### src/rtl/cu_fsm_intr_if.sv
// ============================================================================
// Module      : cu_fsm_intr_if
// Description : Decode inputs and control outputs of the control-unit FSM.
// Revision    : 1.0 - initial release
// ============================================================================
`default_nettype none

interface cu_fsm_intr_if;
    logic       intr;
    logic       csr_mie;
    logic [6:0] opcode;
    logic [2:0] func3;
    logic       pc_write;
    logic       reg_write;
    logic       mem_we2;
    logic       mem_rden1;
    logic       mem_rden2;
    logic       pc_rst;
    logic       int_taken;
    logic       csr_we;
    logic       mret_exec;
    logic [1:0] state_o;

    modport master (
        output intr, csr_mie, opcode, func3,
        input  pc_write, reg_write, mem_we2, mem_rden1, mem_rden2,
               pc_rst, int_taken, csr_we, mret_exec, state_o
    );

    modport slave (
        input  intr, csr_mie, opcode, func3,
        output pc_write, reg_write, mem_we2, mem_rden1, mem_rden2,
               pc_rst, int_taken, csr_we, mret_exec, state_o
    );
endinterface

`default_nettype wire

### src/rtl/cu_fsm_intr.sv
// ============================================================================
// Module      : cu_fsm_intr
// Description : Multicycle CPU control FSM (FETCH/EXEC/WB/INTR) with a
//               synchronised, level-sensitive interrupt input.
// Revision    : 1.0 - initial release
// ============================================================================
`default_nettype none

module cu_fsm_intr #(
    parameter int LOAD_WAIT = 1,
    parameter int INTR_SYNC = 2
) (
    input  wire logic     clk,
    input  wire logic     rst,
    cu_fsm_intr_if.slave  bus
);

    localparam logic [6:0] c_op_load   = 7'b0000011;
    localparam logic [6:0] c_op_store  = 7'b0100011;
    localparam logic [6:0] c_op_branch = 7'b1100011;
    localparam logic [6:0] c_op_system = 7'b1110011;
    localparam logic [6:0] c_op_op     = 7'b0110011;
    localparam logic [6:0] c_op_imm    = 7'b0010011;
    localparam logic [6:0] c_op_lui    = 7'b0110111;
    localparam logic [6:0] c_op_auipc  = 7'b0010111;
    localparam logic [6:0] c_op_jal    = 7'b1101111;
    localparam logic [6:0] c_op_jalr   = 7'b1100111;
    localparam logic [2:0] c_wait_init = 3'(LOAD_WAIT - 1);

    typedef enum logic [1:0] {
        ST_FETCH = 2'd0,
        ST_EXEC  = 2'd1,
        ST_WB    = 2'd2,
        ST_INTR  = 2'd3
    } state_t;

    state_t                 r_state;
    logic [2:0]             r_wait;
    logic [INTR_SYNC-1:0]   r_sync;
    logic                   w_pend;
    logic                   w_is_load;
    logic                   w_wb_last;

    generate
        if (INTR_SYNC == 1) begin : g_sync_single
            always_ff @(posedge clk) begin
                if (rst) r_sync <= '0;
                else     r_sync <= bus.intr;
            end
        end else begin : g_sync_chain
            always_ff @(posedge clk) begin
                if (rst) r_sync <= '0;
                else     r_sync <= {r_sync[INTR_SYNC-2:0], bus.intr};
            end
        end
    endgenerate

    // Pending is only acted on in an instruction's final cycle; nothing latches it.
    assign w_pend    = r_sync[INTR_SYNC-1] & bus.csr_mie;
    assign w_is_load = (bus.opcode == c_op_load);
    assign w_wb_last = (r_wait == 3'd0);

    always_ff @(posedge clk) begin
        if (rst) begin
            r_state <= ST_FETCH;
            r_wait  <= 3'd0;
        end else begin
            case (r_state)
                ST_FETCH: r_state <= ST_EXEC;
                ST_EXEC: begin
                    if (w_is_load) begin
                        r_state <= ST_WB;
                        r_wait  <= c_wait_init;
                    end else begin
                        r_state <= w_pend ? ST_INTR : ST_FETCH;
                    end
                end
                ST_WB: begin
                    if (w_wb_last) r_state <= w_pend ? ST_INTR : ST_FETCH;
                    else           r_wait  <= r_wait - 3'd1;
                end
                ST_INTR:  r_state <= ST_FETCH;
                default:  r_state <= ST_FETCH;
            endcase
        end
    end

    logic       w_pc_write, w_reg_write, w_mem_we2, w_mem_rden1, w_mem_rden2;
    logic       w_pc_rst, w_int_taken, w_csr_we, w_mret_exec;
    logic [1:0] w_state;

    // Reset masks every output (state_o included) so an aborted instruction
    // cannot write anything in the cycle reset is sampled.
    always_comb begin
        w_pc_write  = 1'b0;
        w_reg_write = 1'b0;
        w_mem_we2   = 1'b0;
        w_mem_rden1 = 1'b0;
        w_mem_rden2 = 1'b0;
        w_pc_rst    = 1'b0;
        w_int_taken = 1'b0;
        w_csr_we    = 1'b0;
        w_mret_exec = 1'b0;
        w_state     = 2'd0;
        if (rst) begin
            w_pc_rst = 1'b1;
        end else begin
            w_state = r_state;
            case (r_state)
                ST_FETCH: w_mem_rden1 = 1'b1;
                ST_EXEC: begin
                    case (bus.opcode)
                        c_op_load:   w_mem_rden2 = 1'b1;
                        c_op_store: begin
                            w_mem_we2  = 1'b1;
                            w_pc_write = 1'b1;
                        end
                        c_op_branch: w_pc_write = 1'b1;
                        c_op_system: begin
                            w_pc_write = 1'b1;
                            if (bus.func3 == 3'b000) begin
                                w_mret_exec = 1'b1;
                            end else begin
                                w_reg_write = 1'b1;
                                w_csr_we    = 1'b1;
                            end
                        end
                        c_op_op, c_op_imm, c_op_lui, c_op_auipc, c_op_jal, c_op_jalr: begin
                            w_pc_write  = 1'b1;
                            w_reg_write = 1'b1;
                        end
                        default:     w_pc_write = 1'b1;
                    endcase
                end
                ST_WB: begin
                    w_pc_write  = w_wb_last;
                    w_reg_write = w_wb_last;
                end
                ST_INTR: begin
                    w_int_taken = 1'b1;
                    w_pc_write  = 1'b1;
                end
                default: w_mem_rden1 = 1'b0;
            endcase
        end
    end

    assign bus.pc_write  = w_pc_write;
    assign bus.reg_write = w_reg_write;
    assign bus.mem_we2   = w_mem_we2;
    assign bus.mem_rden1 = w_mem_rden1;
    assign bus.mem_rden2 = w_mem_rden2;
    assign bus.pc_rst    = w_pc_rst;
    assign bus.int_taken = w_int_taken;
    assign bus.csr_we    = w_csr_we;
    assign bus.mret_exec = w_mret_exec;
    assign bus.state_o   = w_state;

endmodule

`default_nettype wire

### src/flat_wrapper.sv
// flat-port wrapper written by rule: the top's interface ports become plain ports
module cu_fsm_intr_flat 
#(
    parameter int LOAD_WAIT = 1,
    parameter int INTR_SYNC = 2
)
  (clk, rst, bus_intr, bus_csr_mie, bus_opcode, bus_func3, bus_pc_write, bus_reg_write, bus_mem_we2, bus_mem_rden1, bus_mem_rden2, bus_pc_rst, bus_int_taken, bus_csr_we, bus_mret_exec, bus_state_o);
  cu_fsm_intr_if bus_i ();
  input  wire logic clk;
  input  wire logic rst;
  input wire logic [$bits(bus_i.intr)-1:0] bus_intr;
  input wire logic [$bits(bus_i.csr_mie)-1:0] bus_csr_mie;
  input wire logic [$bits(bus_i.opcode)-1:0] bus_opcode;
  input wire logic [$bits(bus_i.func3)-1:0] bus_func3;
  output wire logic [$bits(bus_i.pc_write)-1:0] bus_pc_write;
  output wire logic [$bits(bus_i.reg_write)-1:0] bus_reg_write;
  output wire logic [$bits(bus_i.mem_we2)-1:0] bus_mem_we2;
  output wire logic [$bits(bus_i.mem_rden1)-1:0] bus_mem_rden1;
  output wire logic [$bits(bus_i.mem_rden2)-1:0] bus_mem_rden2;
  output wire logic [$bits(bus_i.pc_rst)-1:0] bus_pc_rst;
  output wire logic [$bits(bus_i.int_taken)-1:0] bus_int_taken;
  output wire logic [$bits(bus_i.csr_we)-1:0] bus_csr_we;
  output wire logic [$bits(bus_i.mret_exec)-1:0] bus_mret_exec;
  output wire logic [$bits(bus_i.state_o)-1:0] bus_state_o;
  assign bus_i.intr = bus_intr;
  assign bus_i.csr_mie = bus_csr_mie;
  assign bus_i.opcode = bus_opcode;
  assign bus_i.func3 = bus_func3;
  assign bus_pc_write = bus_i.pc_write;
  assign bus_reg_write = bus_i.reg_write;
  assign bus_mem_we2 = bus_i.mem_we2;
  assign bus_mem_rden1 = bus_i.mem_rden1;
  assign bus_mem_rden2 = bus_i.mem_rden2;
  assign bus_pc_rst = bus_i.pc_rst;
  assign bus_int_taken = bus_i.int_taken;
  assign bus_csr_we = bus_i.csr_we;
  assign bus_mret_exec = bus_i.mret_exec;
  assign bus_state_o = bus_i.state_o;
  cu_fsm_intr #(.LOAD_WAIT(LOAD_WAIT), .INTR_SYNC(INTR_SYNC)) u_core (.clk(clk), .rst(rst), .bus(bus_i));
endmodule
### config.mk
export PLATFORM = asap7
export DESIGN_NAME = cu_fsm_intr_flat
export DESIGN_NICKNAME = d
export VERILOG_FILES = /design/src/rtl/cu_fsm_intr_if.sv /design/src/rtl/cu_fsm_intr.sv /design/src/flat_wrapper.sv
export SDC_FILE = /design/constraint.sdc
export NUM_CORES = 1
export LEC_CHECK = 0
export BUFFER_PORTS_ARGS = -buffer_cell BUFx2_ASAP7_75t_R
export CORE_AREA = 3 3 7.1 7.3
export CORNER = BC
export DETAILED_ROUTE_END_ITERATION = 12
export DIE_AREA = 0 0 10.1 10.3
export PLACE_DENSITY = 0.93
export SYNTH_ARGS = -nofsm -noshare
export SYNTH_HDL_FRONTEND = slang
export SYNTH_SLANG_ARGS = --single-unit
export TNS_END_PERCENT = 30
### constraint.sdc
# times in ps, capacitances in fF
create_clock -name clk -period 330 [get_ports clk]
set_input_delay 0 -clock clk [delete_from_list [all_inputs] [get_ports clk]]
set_output_delay 0 -clock clk [all_outputs]
set_load 1 [all_outputs]
==> reports/results.txt, run 1 <==
The flow ran to the end, and the final reports show no timing, DRC or antenna violations. The worst-margin pin slew came out at 75.1 ps. Of the total synthesized cell area, the portion taken by full adders, half adders and majority gates is 0%.

Entering global routing, the biggest net connects 12 pins. After synthesis, the netlist uses 31 different library cells. Measured along the y axis, the die boundary spans 10.3 microns.

The max-capacitance violation count is 0, and the filler cell count in the final layout is 98. Core utilization of the finished layout: 67.5%. The share of the clock period used by the worst path after layout was 54.3%. The combinational family with the most area after synthesis was simple AND/OR/NAND/NOR gates. The floorplan has 15 rows. The area of the die is 104 sq um, and the internal reg-to-reg setup slack is 182 ps. Detailed-routing iteration count for the pre-antenna-repair pass: 3. The logs give 5580 MHz for the achievable clock frequency and 8.17 sq um for the post-synthesis cell area. The number of buffers inserted by post-CTS setup repair is 0. The synthesized netlist devotes 22.7% of its cell area to compound gates. In this run, post-CTS repair resized a total of 0 instances. After synthesis, flip-flops and latches occupy 25.0% of the total area. In the routed layout, each cell is associated on average with a via count of 5.39. The run gives 686 as the number of global-route vias before repair. The area of all placed cells without fillers was 11.1 sq um; the H-tree depth reported by CTS was 1. In the global route stage, overall resource usage came out at 2.41%. After synthesis, the mean cell area works out to 0.122 sq um.

In the routed design, unresolved DRC markers number 0. The routed length per placed instance was 1.70 microns. The run gives 76.5% as the headroom to the max-slew limit. The tools report the clock network latency to the later pin of the worst-skew pair as 28 ps.

Via count: 668. The critical setup path kind was reg2out. Data on the critical path is required at its endpoint by 330 ps. Yosys attributes the largest share of cell area to DFFHQNx1_ASAP7_75t_R, NOR2x1_ASAP7_75t_R, AND2x2_ASAP7_75t_R.

Number of clock sinks seen by CTS: 7. Buffers inserted during clock tree synthesis total 3. Relative to the synthesized area, the layout overhead comes to 35.5%. STA classifies the critical path endpoint as an output pin. The final total negative setup slack was 0 ps; the area of the core region was 16.4 sq um. The proportion of netlist area held by the largest area contributor came out at 25.0%. The hold slack came out at 2.97 ps. Data arrives at the worst endpoint at 179 ps. The hold violation count in the final report is 0, and the global-route wire length before repair is 318 microns. The routability-driven placement congestion ratio is 0.472. Of the total synthesized cell area, the portion taken by XOR and XNOR cells is 0%. Hold repair after CTS inserted 3 buffers. The routed design could run at a clock period as short as 179 ps. In this run the worst hold path is classified as in2reg. Setup repair after global routing left no endpoint under its margin.

STA classifies the critical path startpoint as a flop. The largest incremental delay on the critical path is 58 ps. The total overflow left after global routing is 0. After clock tree synthesis, the clock-pin slew on the worst setup and hold paths is 12 ps. During placement, the flow inserted port buffers numbering 24. The fraction of final layout cells sized beyond drive strength 1 is 52.1%, and the maximum root-to-sink buffer count is 2. The final wirelength was 211 microns; the initial core utilization was 49.8%. The max-slew violation count is 0, and the biggest fanout along the worst timing path is 7.

Counting flops and latches in the post-synthesis netlist gives 7. Cell at the root of the clock tree: BUFx2_ASAP7_75t_R. After detailed placement, the total cell area comes to 10.4 sq um. The total nets after synthesis is 81, and the post-detailed-route count of antenna-violating nets is 0. TritonCTS built the clock tree. Synthesis produced a netlist whose cell count is 67. The library cell contributing the largest single delay on the critical path is DFFHQNx1_ASAP7_75t_R. By count the netlist is led by DFFHQNx1_ASAP7_75t_R, NOR2x1_ASAP7_75t_R, AND2x2_ASAP7_75t_R, INVx1_ASAP7_75t_R, AND3x1_ASAP7_75t_R.

The total power density per cell area came out at 8920 nW/um^2. The cell taking the most area after synthesis is DFFHQNx1_ASAP7_75t_R. The total number of yosys warnings was 1; the basic-gate share of the synthesized area counting and, or, nand and nor cells was 42.5%.

Summed over all cells, the static leakage comes to 6.60 nW. In the synthesized netlist the async set-or-reset flop fraction comes to 0%. For this run, the leading register cell type out of synthesis is DFFHQNx1_ASAP7_75t_R. The worst voltage drop across the vdd grid is 0.00150 V, and the net count reported at finish is 109. The logs give 25 for the top-level I/O count and 0.0987 mW for the overall power. Walking the worst path, the cells encountered are INVx4, AND3x1, AND5x1, BUFx2. On the final layout, the worst clock skew is 1.74 ps. The overall die width was 10.1 microns; the number of diodes added for antenna fixing was 0.

The number of DRC markers after the initial detailed-route iteration was 9; the count of final setup violators was 0. The wire-length estimate of the detail-placed layout is 181 microns.
-- final cells by class --
class,count,area (sq um),area share [%]
Timing Repair Buffer,27,1.97,17.8
Clock buffer,4,0.452,4.08
Tap cell,30,0.875,7.91
Inverter,8,0.408,3.69
Sequential cell,7,2.04,18.4
Multi-Input combinational cell,48,5.32,48.1
-- layer usage --
metal	wire length (microns)	GRT usage (%)
M7	0	0
M6	0	0
M5	10	1.03
M4	43	2.59
M3	82	4.03
M2	76	4.39
-- per-stage QoR --
stage / setup WS, ps / cells
5_1_grt: 146 / 124
3_3_place_gp: 181 / 117
2_1_floorplan: 187 / 67
4_1_cts: 151 / 124
3_5_place_dp: 180 / 117
6_report: 151 / 124
-- report_power, final --
group / switching, mW / leakage (nW) / internal, mW
clock: 0.0131 / 0.359 / 0.0323
combinational: 0.00955 / 5.11 / 0.00915
sequential: 0.00160 / 1.14 / 0.0329
total: 0.0243 / 6.60 / 0.0744
-- critical path, delay by kind of cell, from the launching register on --
kind / cells / cell delay (ps)
buffers and inverters: 2 / 33
DFF: 1 / 58
and+or+nand+nor: 2 / 59
-- cells by family after synthesis --
family | after synthesis
flip-flops | 7
buffers and inverters | 12
AO/OA/AOI/OAI | 15
AND/OR/NAND/NOR | 33
-- worst paths after layout --
kind                          start               end  depth (start not counted)
setup / recovery  u_core.r_state[0]     bus_mret_exec                          4
hold / removal                  rst  u_core.r_wait[1]                          3
hold reg to reg    u_core.r_sync[0]  u_core.r_sync[1]                          1
setup reg to reg   u_core.r_wait[0]  u_core.r_wait[1]                          4
-- flip-flops by register name, summed over array words and instances, names as in the netlist --
register	cells
u_core.r_wait	3
u_core.r_state	2
u_core.r_sync	2
-- cells in the final DEF (no fill, tap or decap), types with 2 or more instances in the layout --
cell	synthesis	final
BUFx2_ASAP7_75t_R	1	30
NOR2x1_ASAP7_75t_R	7	7
DFFHQNx1_ASAP7_75t_R	7	7
AND2x2_ASAP7_75t_R	6	6
INVx1_ASAP7_75t_R	6	6
AND3x1_ASAP7_75t_R	5	5
NAND2x1_ASAP7_75t_R	4	4
AO32x1_ASAP7_75t_R	3	3
OR3x1_ASAP7_75t_R	2	2
OAI21x1_ASAP7_75t_R	2	2
AO21x1_ASAP7_75t_R	2	2
AOI21x1_ASAP7_75t_R	2	2
(Power assumes the default switching activity.)
==> run 2: changes to the inputs <==
CORE_AREA = default   (was 3 3 7.1 7.3)
CORE_MARGIN = 3   (was default)
CORE_UTILIZATION = 48   (was default)
DIE_AREA = default   (was 0 0 10.1 10.3)
PLACE_DENSITY = 0.91   (was 0.93)
clock period = 170 ps   (was 330 ps; I/O delays follow)
==> run 2 against run 1 <==
- die area fell by 1.5%
- non-clock buffer count up 3
- worst setup slack worse by 150 ps
- via count is 5.1% higher
- flip-flop and latch count stayed put
- hold slack better by 0.58 ps
- global-route usage increased by 0.14 points
- sequential power is 90% higher
- core utilization is 5.1 points higher
- critical endpoint unchanged
- largest cell class unchanged
==> reports/results.txt, run 2 (synthesis gave the netlist of run 1 again) <==
The hold slack was 3.55 ps. The tools report the M3 track utilization from global routing as 4.13%. After global routing, the most crowded layer is M2. Data arrives at the worst endpoint at 165 ps. Measured against its own limit, the worst slew margin works out to 83.7%. The number of clock sinks seen by CTS is 7.

The worst setup path is launched from a flop. The max-slew violation count is 0, and the detailed-routing iteration count for the pre-antenna-repair pass is 3. The tools report the beginning of the worst register-to-register path as u_core.r_wait[1]. Cell at the root of the clock tree: BUFx2_ASAP7_75t_R. Buffers inserted to repair hold after CTS numbered 3.

The area of the die came out at 102 sq um. Along the worst hold path, the cell count comes to 4. The most critical setup path has its startpoint at u_core.r_state[1]. The clock period minus worst slack was 165 ps. Across the VDD grid, the largest voltage drop is 0.00373 V. For hold timing, the worst endpoint is u_core.r_state[0].

The pin count of the biggest net entering global routing was 12; the largest incremental delay on the critical path was 57 ps. The slowest stage of the critical path belongs to the cell DFFHQNx1_ASAP7_75t_R. Clock skew after layout: 1.65 ps.

The largest registers in the layout are u_core.r_wait x3, u_core.r_state x2, u_core.r_sync x2. Clock tree synthesis inserted a total of 3 buffers. The register with the most flip-flops is u_core.r_wait.

The clock reaches the later pin of the worst-skew pair after 27 ps. In this run, post-CTS repair resized a total of 0 instances. The initialized floorplan defines 14 standard-cell rows. The routed length per placed instance was 1.67 microns; the number of DRC markers after the initial detailed-route iteration was 2. The logs give 118 for the number of placed cells counting well taps and 0.460 for the routability-driven placement congestion ratio. The global-route track usage on M2 came out at 4.63%.

The layout overhead on the synthesized area works out to 36.1%. The die is 10.1 microns tall. The tools report the residual overflow from global routing as 0. The longest clock path from root to sink contains 2 buffers.

Using the TritonRoute via totals, the vias-per-cell ratio works out to 5.62. Summing over every cut layer, the via total after detailed routing is 702. The tools report the achievable clock frequency as 6070 MHz.

After the flow finishes, the layout carries non-filler instances totaling 125. The die is 10.1 microns wide. After detailed routing, the number of remaining DRC violations is 0. Top-level I/O count: 25.

The worst register-to-register path has a depth of 4. At the worst endpoint, the required time is 170 ps. The logs give 651 for the number of global-route vias before repair and 15.3 sq um for the area of the core region. The net count reported at finish is 112. The initial core utilization was 53.3%. The flow ran to the end, and the final reports show no timing, DRC or antenna violations.

The library cell used most frequently in the layout, excluding fill and tap cells, is BUFx2_ASAP7_75t_R. The area used by multi-input combinational logic was 5.32 sq um. Global routing used 2.16% of the available M4 tracks. The count of buffers added on input and output ports is 24. The share of the clock period used by the worst path after layout came out at 96.9%. TritonCTS built the clock tree. The hold violation count in the final report came out at 0. After routing, the total negative slack on setup checks comes to 0 ps.

Once layout is complete, the utilization of the core stands at 72.6%. The number of buffers inserted by post-CTS setup repair was 0; the number of diodes added for antenna fixing was 0. In this run the most critical hold path is launched from bus_csr_mie. The H-tree depth reported by CTS is 1, and the aggregate global-route resource usage is 2.55%. The signal on the critical path passes through AND3x1, AND5x1, BUFx2. The post-detailed-route count of antenna-violating nets came out at 0.

The worst setup path is of the reg2out kind. For the count of final setup violators, the log shows 0. The worst hold path belongs to the class in2reg. The endpoint identified for the worst register-to-register timing path is u_core.r_state[0]. Power spread over the standard cell area amounts to 14300 nW/um^2. The run gives 2.04 sq um as the area taken by flip-flops and latches. The endpoint class of the critical path is an output pin. The register with the most flip-flops in the layout has 3 of them.

Clock-pin slew was measured on the worst setup and hold paths at 11 ps. For flop-to-flop paths, the worst setup slack is 32 ps. Of all nets on the critical path, the largest fanout is 6. Setup repair after global routing left no endpoint under its margin.

The run gives 83 as the filler cell count in the final layout. Leaving out fill and tap cells, the most frequent cells in the layout are BUFx2_ASAP7_75t_R, NOR2x1_ASAP7_75t_R, DFFHQNx1_ASAP7_75t_R. The first global-routing pass estimated 320 microns of wire.

For this design the static power due to leakage is 6.81 nW. The worst-margin pin slew was 52.2 ps; the max-capacitance violation count was 0. Summing internal, switching and leakage power gives 0.158 mW. The wire-length estimate of the detail-placed layout is 183 microns. For the final wirelength, the log shows 209 microns.

Of the cells placed in the final design, the portion with a size suffix greater than 1 is 53.6%.
run 2: cell count changes in the layout (fill, tap and decap cells not counted), sizes merged:
cell / delta
BUF: +3
run 2: per-layer routing:
| metal | routed length [microns] | share of wire, % |
|---|---|---|
| M2 | 73 | 35 |
| M3 | 82 | 39 |
| M4 | 27 | 13 |
| M5 | 25 | 12 |
| M6 | 0 | 0 |
| M7 | 0 | 0 |
run 2: final cells by class:
type | instances | area share, %
Timing Repair Buffer | 30 | 20.1
Inverter | 8 | 3.67
Tap cell | 28 | 7.35
Multi-Input combinational cell | 48 | 47.9
Sequential cell | 7 | 18.4
Clock buffer | 4 | 2.62
run 2: metrics by stage:
stage          worst slack (ps)  instance area, sq um
2_1_floorplan              26.8                  8.16
3_3_place_gp               32.8                  10.6
3_5_place_dp               30.0                  10.6
4_1_cts                    5.71                  11.1
5_1_grt                    2.14                  11.1
6_report                   5.25                  11.1
run 2: power by group:
part | switching, mW | internal, mW
clock | 0.0227 | 0.0310
combinational | 0.0203 | 0.0188
sequential | 0.00161 | 0.0639
total | 0.0447 | 0.114
run 2: worst max path at each step:
stage,end,slack (ps),cells past startpoint
floorplan,u_core.r_state[1],27,4
global placement,u_core.r_state[1],33,4
detailed placement,u_core.r_state[1],30,4
CTS,bus_mret_exec,6,3
global route,bus_mret_exec,2,3
finish,bus_mret_exec,5,3
run 2: worst max-delay path: cells and delay by family, from the launching register on:
kind,cells,cell delay [ps]
flops,1,57
buf+inv,1,15
simple gates,2,64
==> run 3: changes to the inputs <==
CELL_PAD_IN_SITES_DETAIL_PLACEMENT = 0   (was default)
CELL_PAD_IN_SITES_GLOBAL_PLACEMENT = 1   (was default)
CORE_MARGIN = default   (was 3)
CORE_UTILIZATION = 36   (was 48)
HOLD_SLACK_MARGIN = 6.0   (was default)
==> run 3 against run 2 <==
- hold slack improved by 4.2 ps
- clock power rose by 2%
- wire length fell by 14%
- highest routed layer unchanged
==> reports/results.txt, run 3 (synthesis gave the netlist of run 1 again) <==
For the count of final setup violators, the log shows 0. Once the clock tree was built, the resizer swapped 0 gates to a different size. The total power density per cell area is 14000 nW/um^2. The die covers 45.7 sq um. Clock-pin slew was measured on the worst setup and hold paths at 11 ps. The routed length per placed instance is 1.35 microns, and the hold violation count in the final report is 0.

For this design the static power due to leakage is 6.89 nW. Pin placement for this block handled 25 I/O pins. The register with the most flip-flops was u_core.r_wait. The clock share of power is 34.1%. The run finished with clean final reports. VDD sags by at most 0.00306 V. The cell at the root of the clock tree was BUFx2_ASAP7_75t_R. Critical setup path kind: reg2out. The multi-input combinational cells in the finished layout cover a total of 5.32 sq um. In the routed layout, each cell is associated on average with a via count of 5.20.

Power comes to 0.160 mW. The core region is 21.6 sq um. The tools report the H-tree depth reported by CTS as 1. Data on the critical path is required at its endpoint by 170 ps. The clock reaches the later pin of the worst-skew pair after 28 ps. The switching power total is 0.0460 mW.

The internal power of the cells totals 0.114 mW. Entering global routing, the biggest net connects 11 pins. Across the run, the number of max-cap violations was 0. Setup repair after global routing left no endpoint under its margin.

For this run, the slowest stage of the critical path takes 56 ps. The floorplan die height is 6.76 microns. For the number of diodes added for antenna fixing, the log shows 0.

The largest registers in the layout are u_core.r_wait x3, u_core.r_state x2, u_core.r_sync x2. Counting the buffers created by CTS gives 3. The sum of buffers and inverters on the critical path was 1; the combinational group share of total power was 25.1%. The detailed-routing iteration count for the pre-antenna-repair pass was 4; the overall die width was 6.76 microns.

The number of global-route vias before repair was 716; the number of DRC markers after the initial detailed-route iteration was 8. For the max-slew violation count, the log shows 0. In the layout the commonest cells are BUFx2_ASAP7_75t_R, NOR2x1_ASAP7_75t_R, DFFHQNx1_ASAP7_75t_R. Per report_power, the sequential group accounts for 40.8% of the total. Highest layer used for signal routing: M5. The class of the worst hold path was in2reg. The endpoint class of the critical path is an output pin.

Wires add up to 179 microns. Wire segments on M3 add up to 81 microns in the final route. The floorplan row count was 17. For this run, the post-layout net count is 114.

The aggregate global-route resource usage came out at 5.35%. The library cell contributing the largest single delay on the critical path was DFFHQNx1_ASAP7_75t_R. TritonCTS built the clock tree. Of the total power, the share spent switching nets is 28.7%. In this run the worst setup path begins at u_core.r_state[1].

The total DRC errors in the routed layout is 0, and the hold slack is 7.80 ps. The library cell used most frequently in the layout, excluding fill and tap cells, is BUFx2_ASAP7_75t_R. Setup slack on the critical path of the routed design comes to 6.29 ps.

The tools report the launching element type of the critical path as a flop. In the final routing, the length of wire on M2 measures 67 microns. Global routing finished with a remaining overflow of 0. The count of input and output buffers was 24; the headroom to the max-slew limit was 84.4%. Worst min-delay path startpoint: rst. Number of flip-flops under the largest register name: 3. On the critical path the largest part of the delay comes from simple AND/OR/NAND/NOR gates. The share of the clock period used by the worst path after layout is 96.3%, and the routability-driven placement congestion ratio is 0.479.

After filler insertion, the fill cell instance count of the layout stands at 138. Relative to the synthesized area, the layout overhead comes to 40.0%. After detailed routing, the M4 layer carries 22 microns of wire.

The worst register-to-register path begins at u_core.r_wait[1]. The global-route wire length before repair was 299 microns; the biggest fanout along the worst timing path was 6. At the pin with the least slew margin, the transition time is 50.0 ps.

Traced cell by cell, the critical path runs through AND3x1, AND5x1, BUFx2. The post-route netlist has 54.5% of its cells at a drive strength greater than 1. The final route contains 691 vias.

Once the floorplan was initialized, standard cells occupied 37.9% of the core. The logs give 142 microns for the detailed-placement wirelength estimate and 0 for the post-detailed-route count of antenna-violating nets. The worst setup timing slack at the placement stage is 30.6 ps, and the maximum root-to-sink buffer count is 2. Timing would allow up to 6110 MHz. The run gives 53.0% as the core utilization of the finished layout. The area taken by flip-flops and latches was 2.04 sq um; the arrival time reported for the critical path endpoint was 164 ps. The tools report the final total negative setup slack as 0 ps. The number of clock sinks seen by CTS is 7. The run gives 1.18 ps as the clock skew after layout. The clock period minus worst slack is 164 ps.
-- run 3: changes by cell type in the layout (fill, tap and decap cells not counted) --
cell,previous run,this run
BUFx2_ASAP7_75t_R,31,33
-- run 3: worst paths after layout --
| path | slack, ps | endpoint | depth (start not counted) |
|---|---|---|---|
| setup / recovery | 6 | bus_mret_exec | 3 |
| hold reg to reg | 34 | u_core.r_sync[1] | 1 |
| setup reg to reg | 31 | u_core.r_state[0] | 4 |
| hold / removal | 8 | u_core.r_wait[2] | 3 |
-- run 3: cell type report --
cell class                      instances  share of cell area [%]
Clock buffer                            4                    2.55
Inverter                                8                    3.57
Multi-Input combinational cell         48                    46.6
Sequential cell                         7                    17.9
Tap cell                               34                    8.67
Timing Repair Buffer                   32                    20.8
-- run 3: tightest hold or removal path, cell delays in order --
cell and delay, ps:
BUFx2_ASAP7_75t_R 10, BUFx2_ASAP7_75t_R 21, NOR3x1_ASAP7_75t_R 13
-- run 3: stage by stage --
step,cell area (sq um),cells
2_1_floorplan,8.16,67
3_3_place_gp,10.8,124
3_5_place_dp,10.8,124
4_1_cts,11.4,133
5_1_grt,11.4,133
6_report,11.4,133
-- run 3: power groups by stage --
stage                     sequential [mW]  clock [mW]  combinational [mW]
after floorplan                    0.0662           0              0.0266
after global placement             0.0672           0              0.0373
after detailed placement           0.0673           0              0.0377
after CTS                          0.0655      0.0553              0.0404
after global routing               0.0656      0.0578              0.0422
final                              0.0655      0.0547              0.0402
-- run 3: metal layers --
layer / GRT usage [%] / up-vias
M1: - / 296
M2: 10.8 / 344
M3: 10.7 / 42
M4: 2.21 / 9
M5: 2.36 / 0
M6: 0 / 0
M7: 0 / -
-- run 3: what timing repair did --
action | CTS | global route
hold buffers | 5 | 0
hold endpoints to repair | 5 | 0
setup buffers | 0 | 0
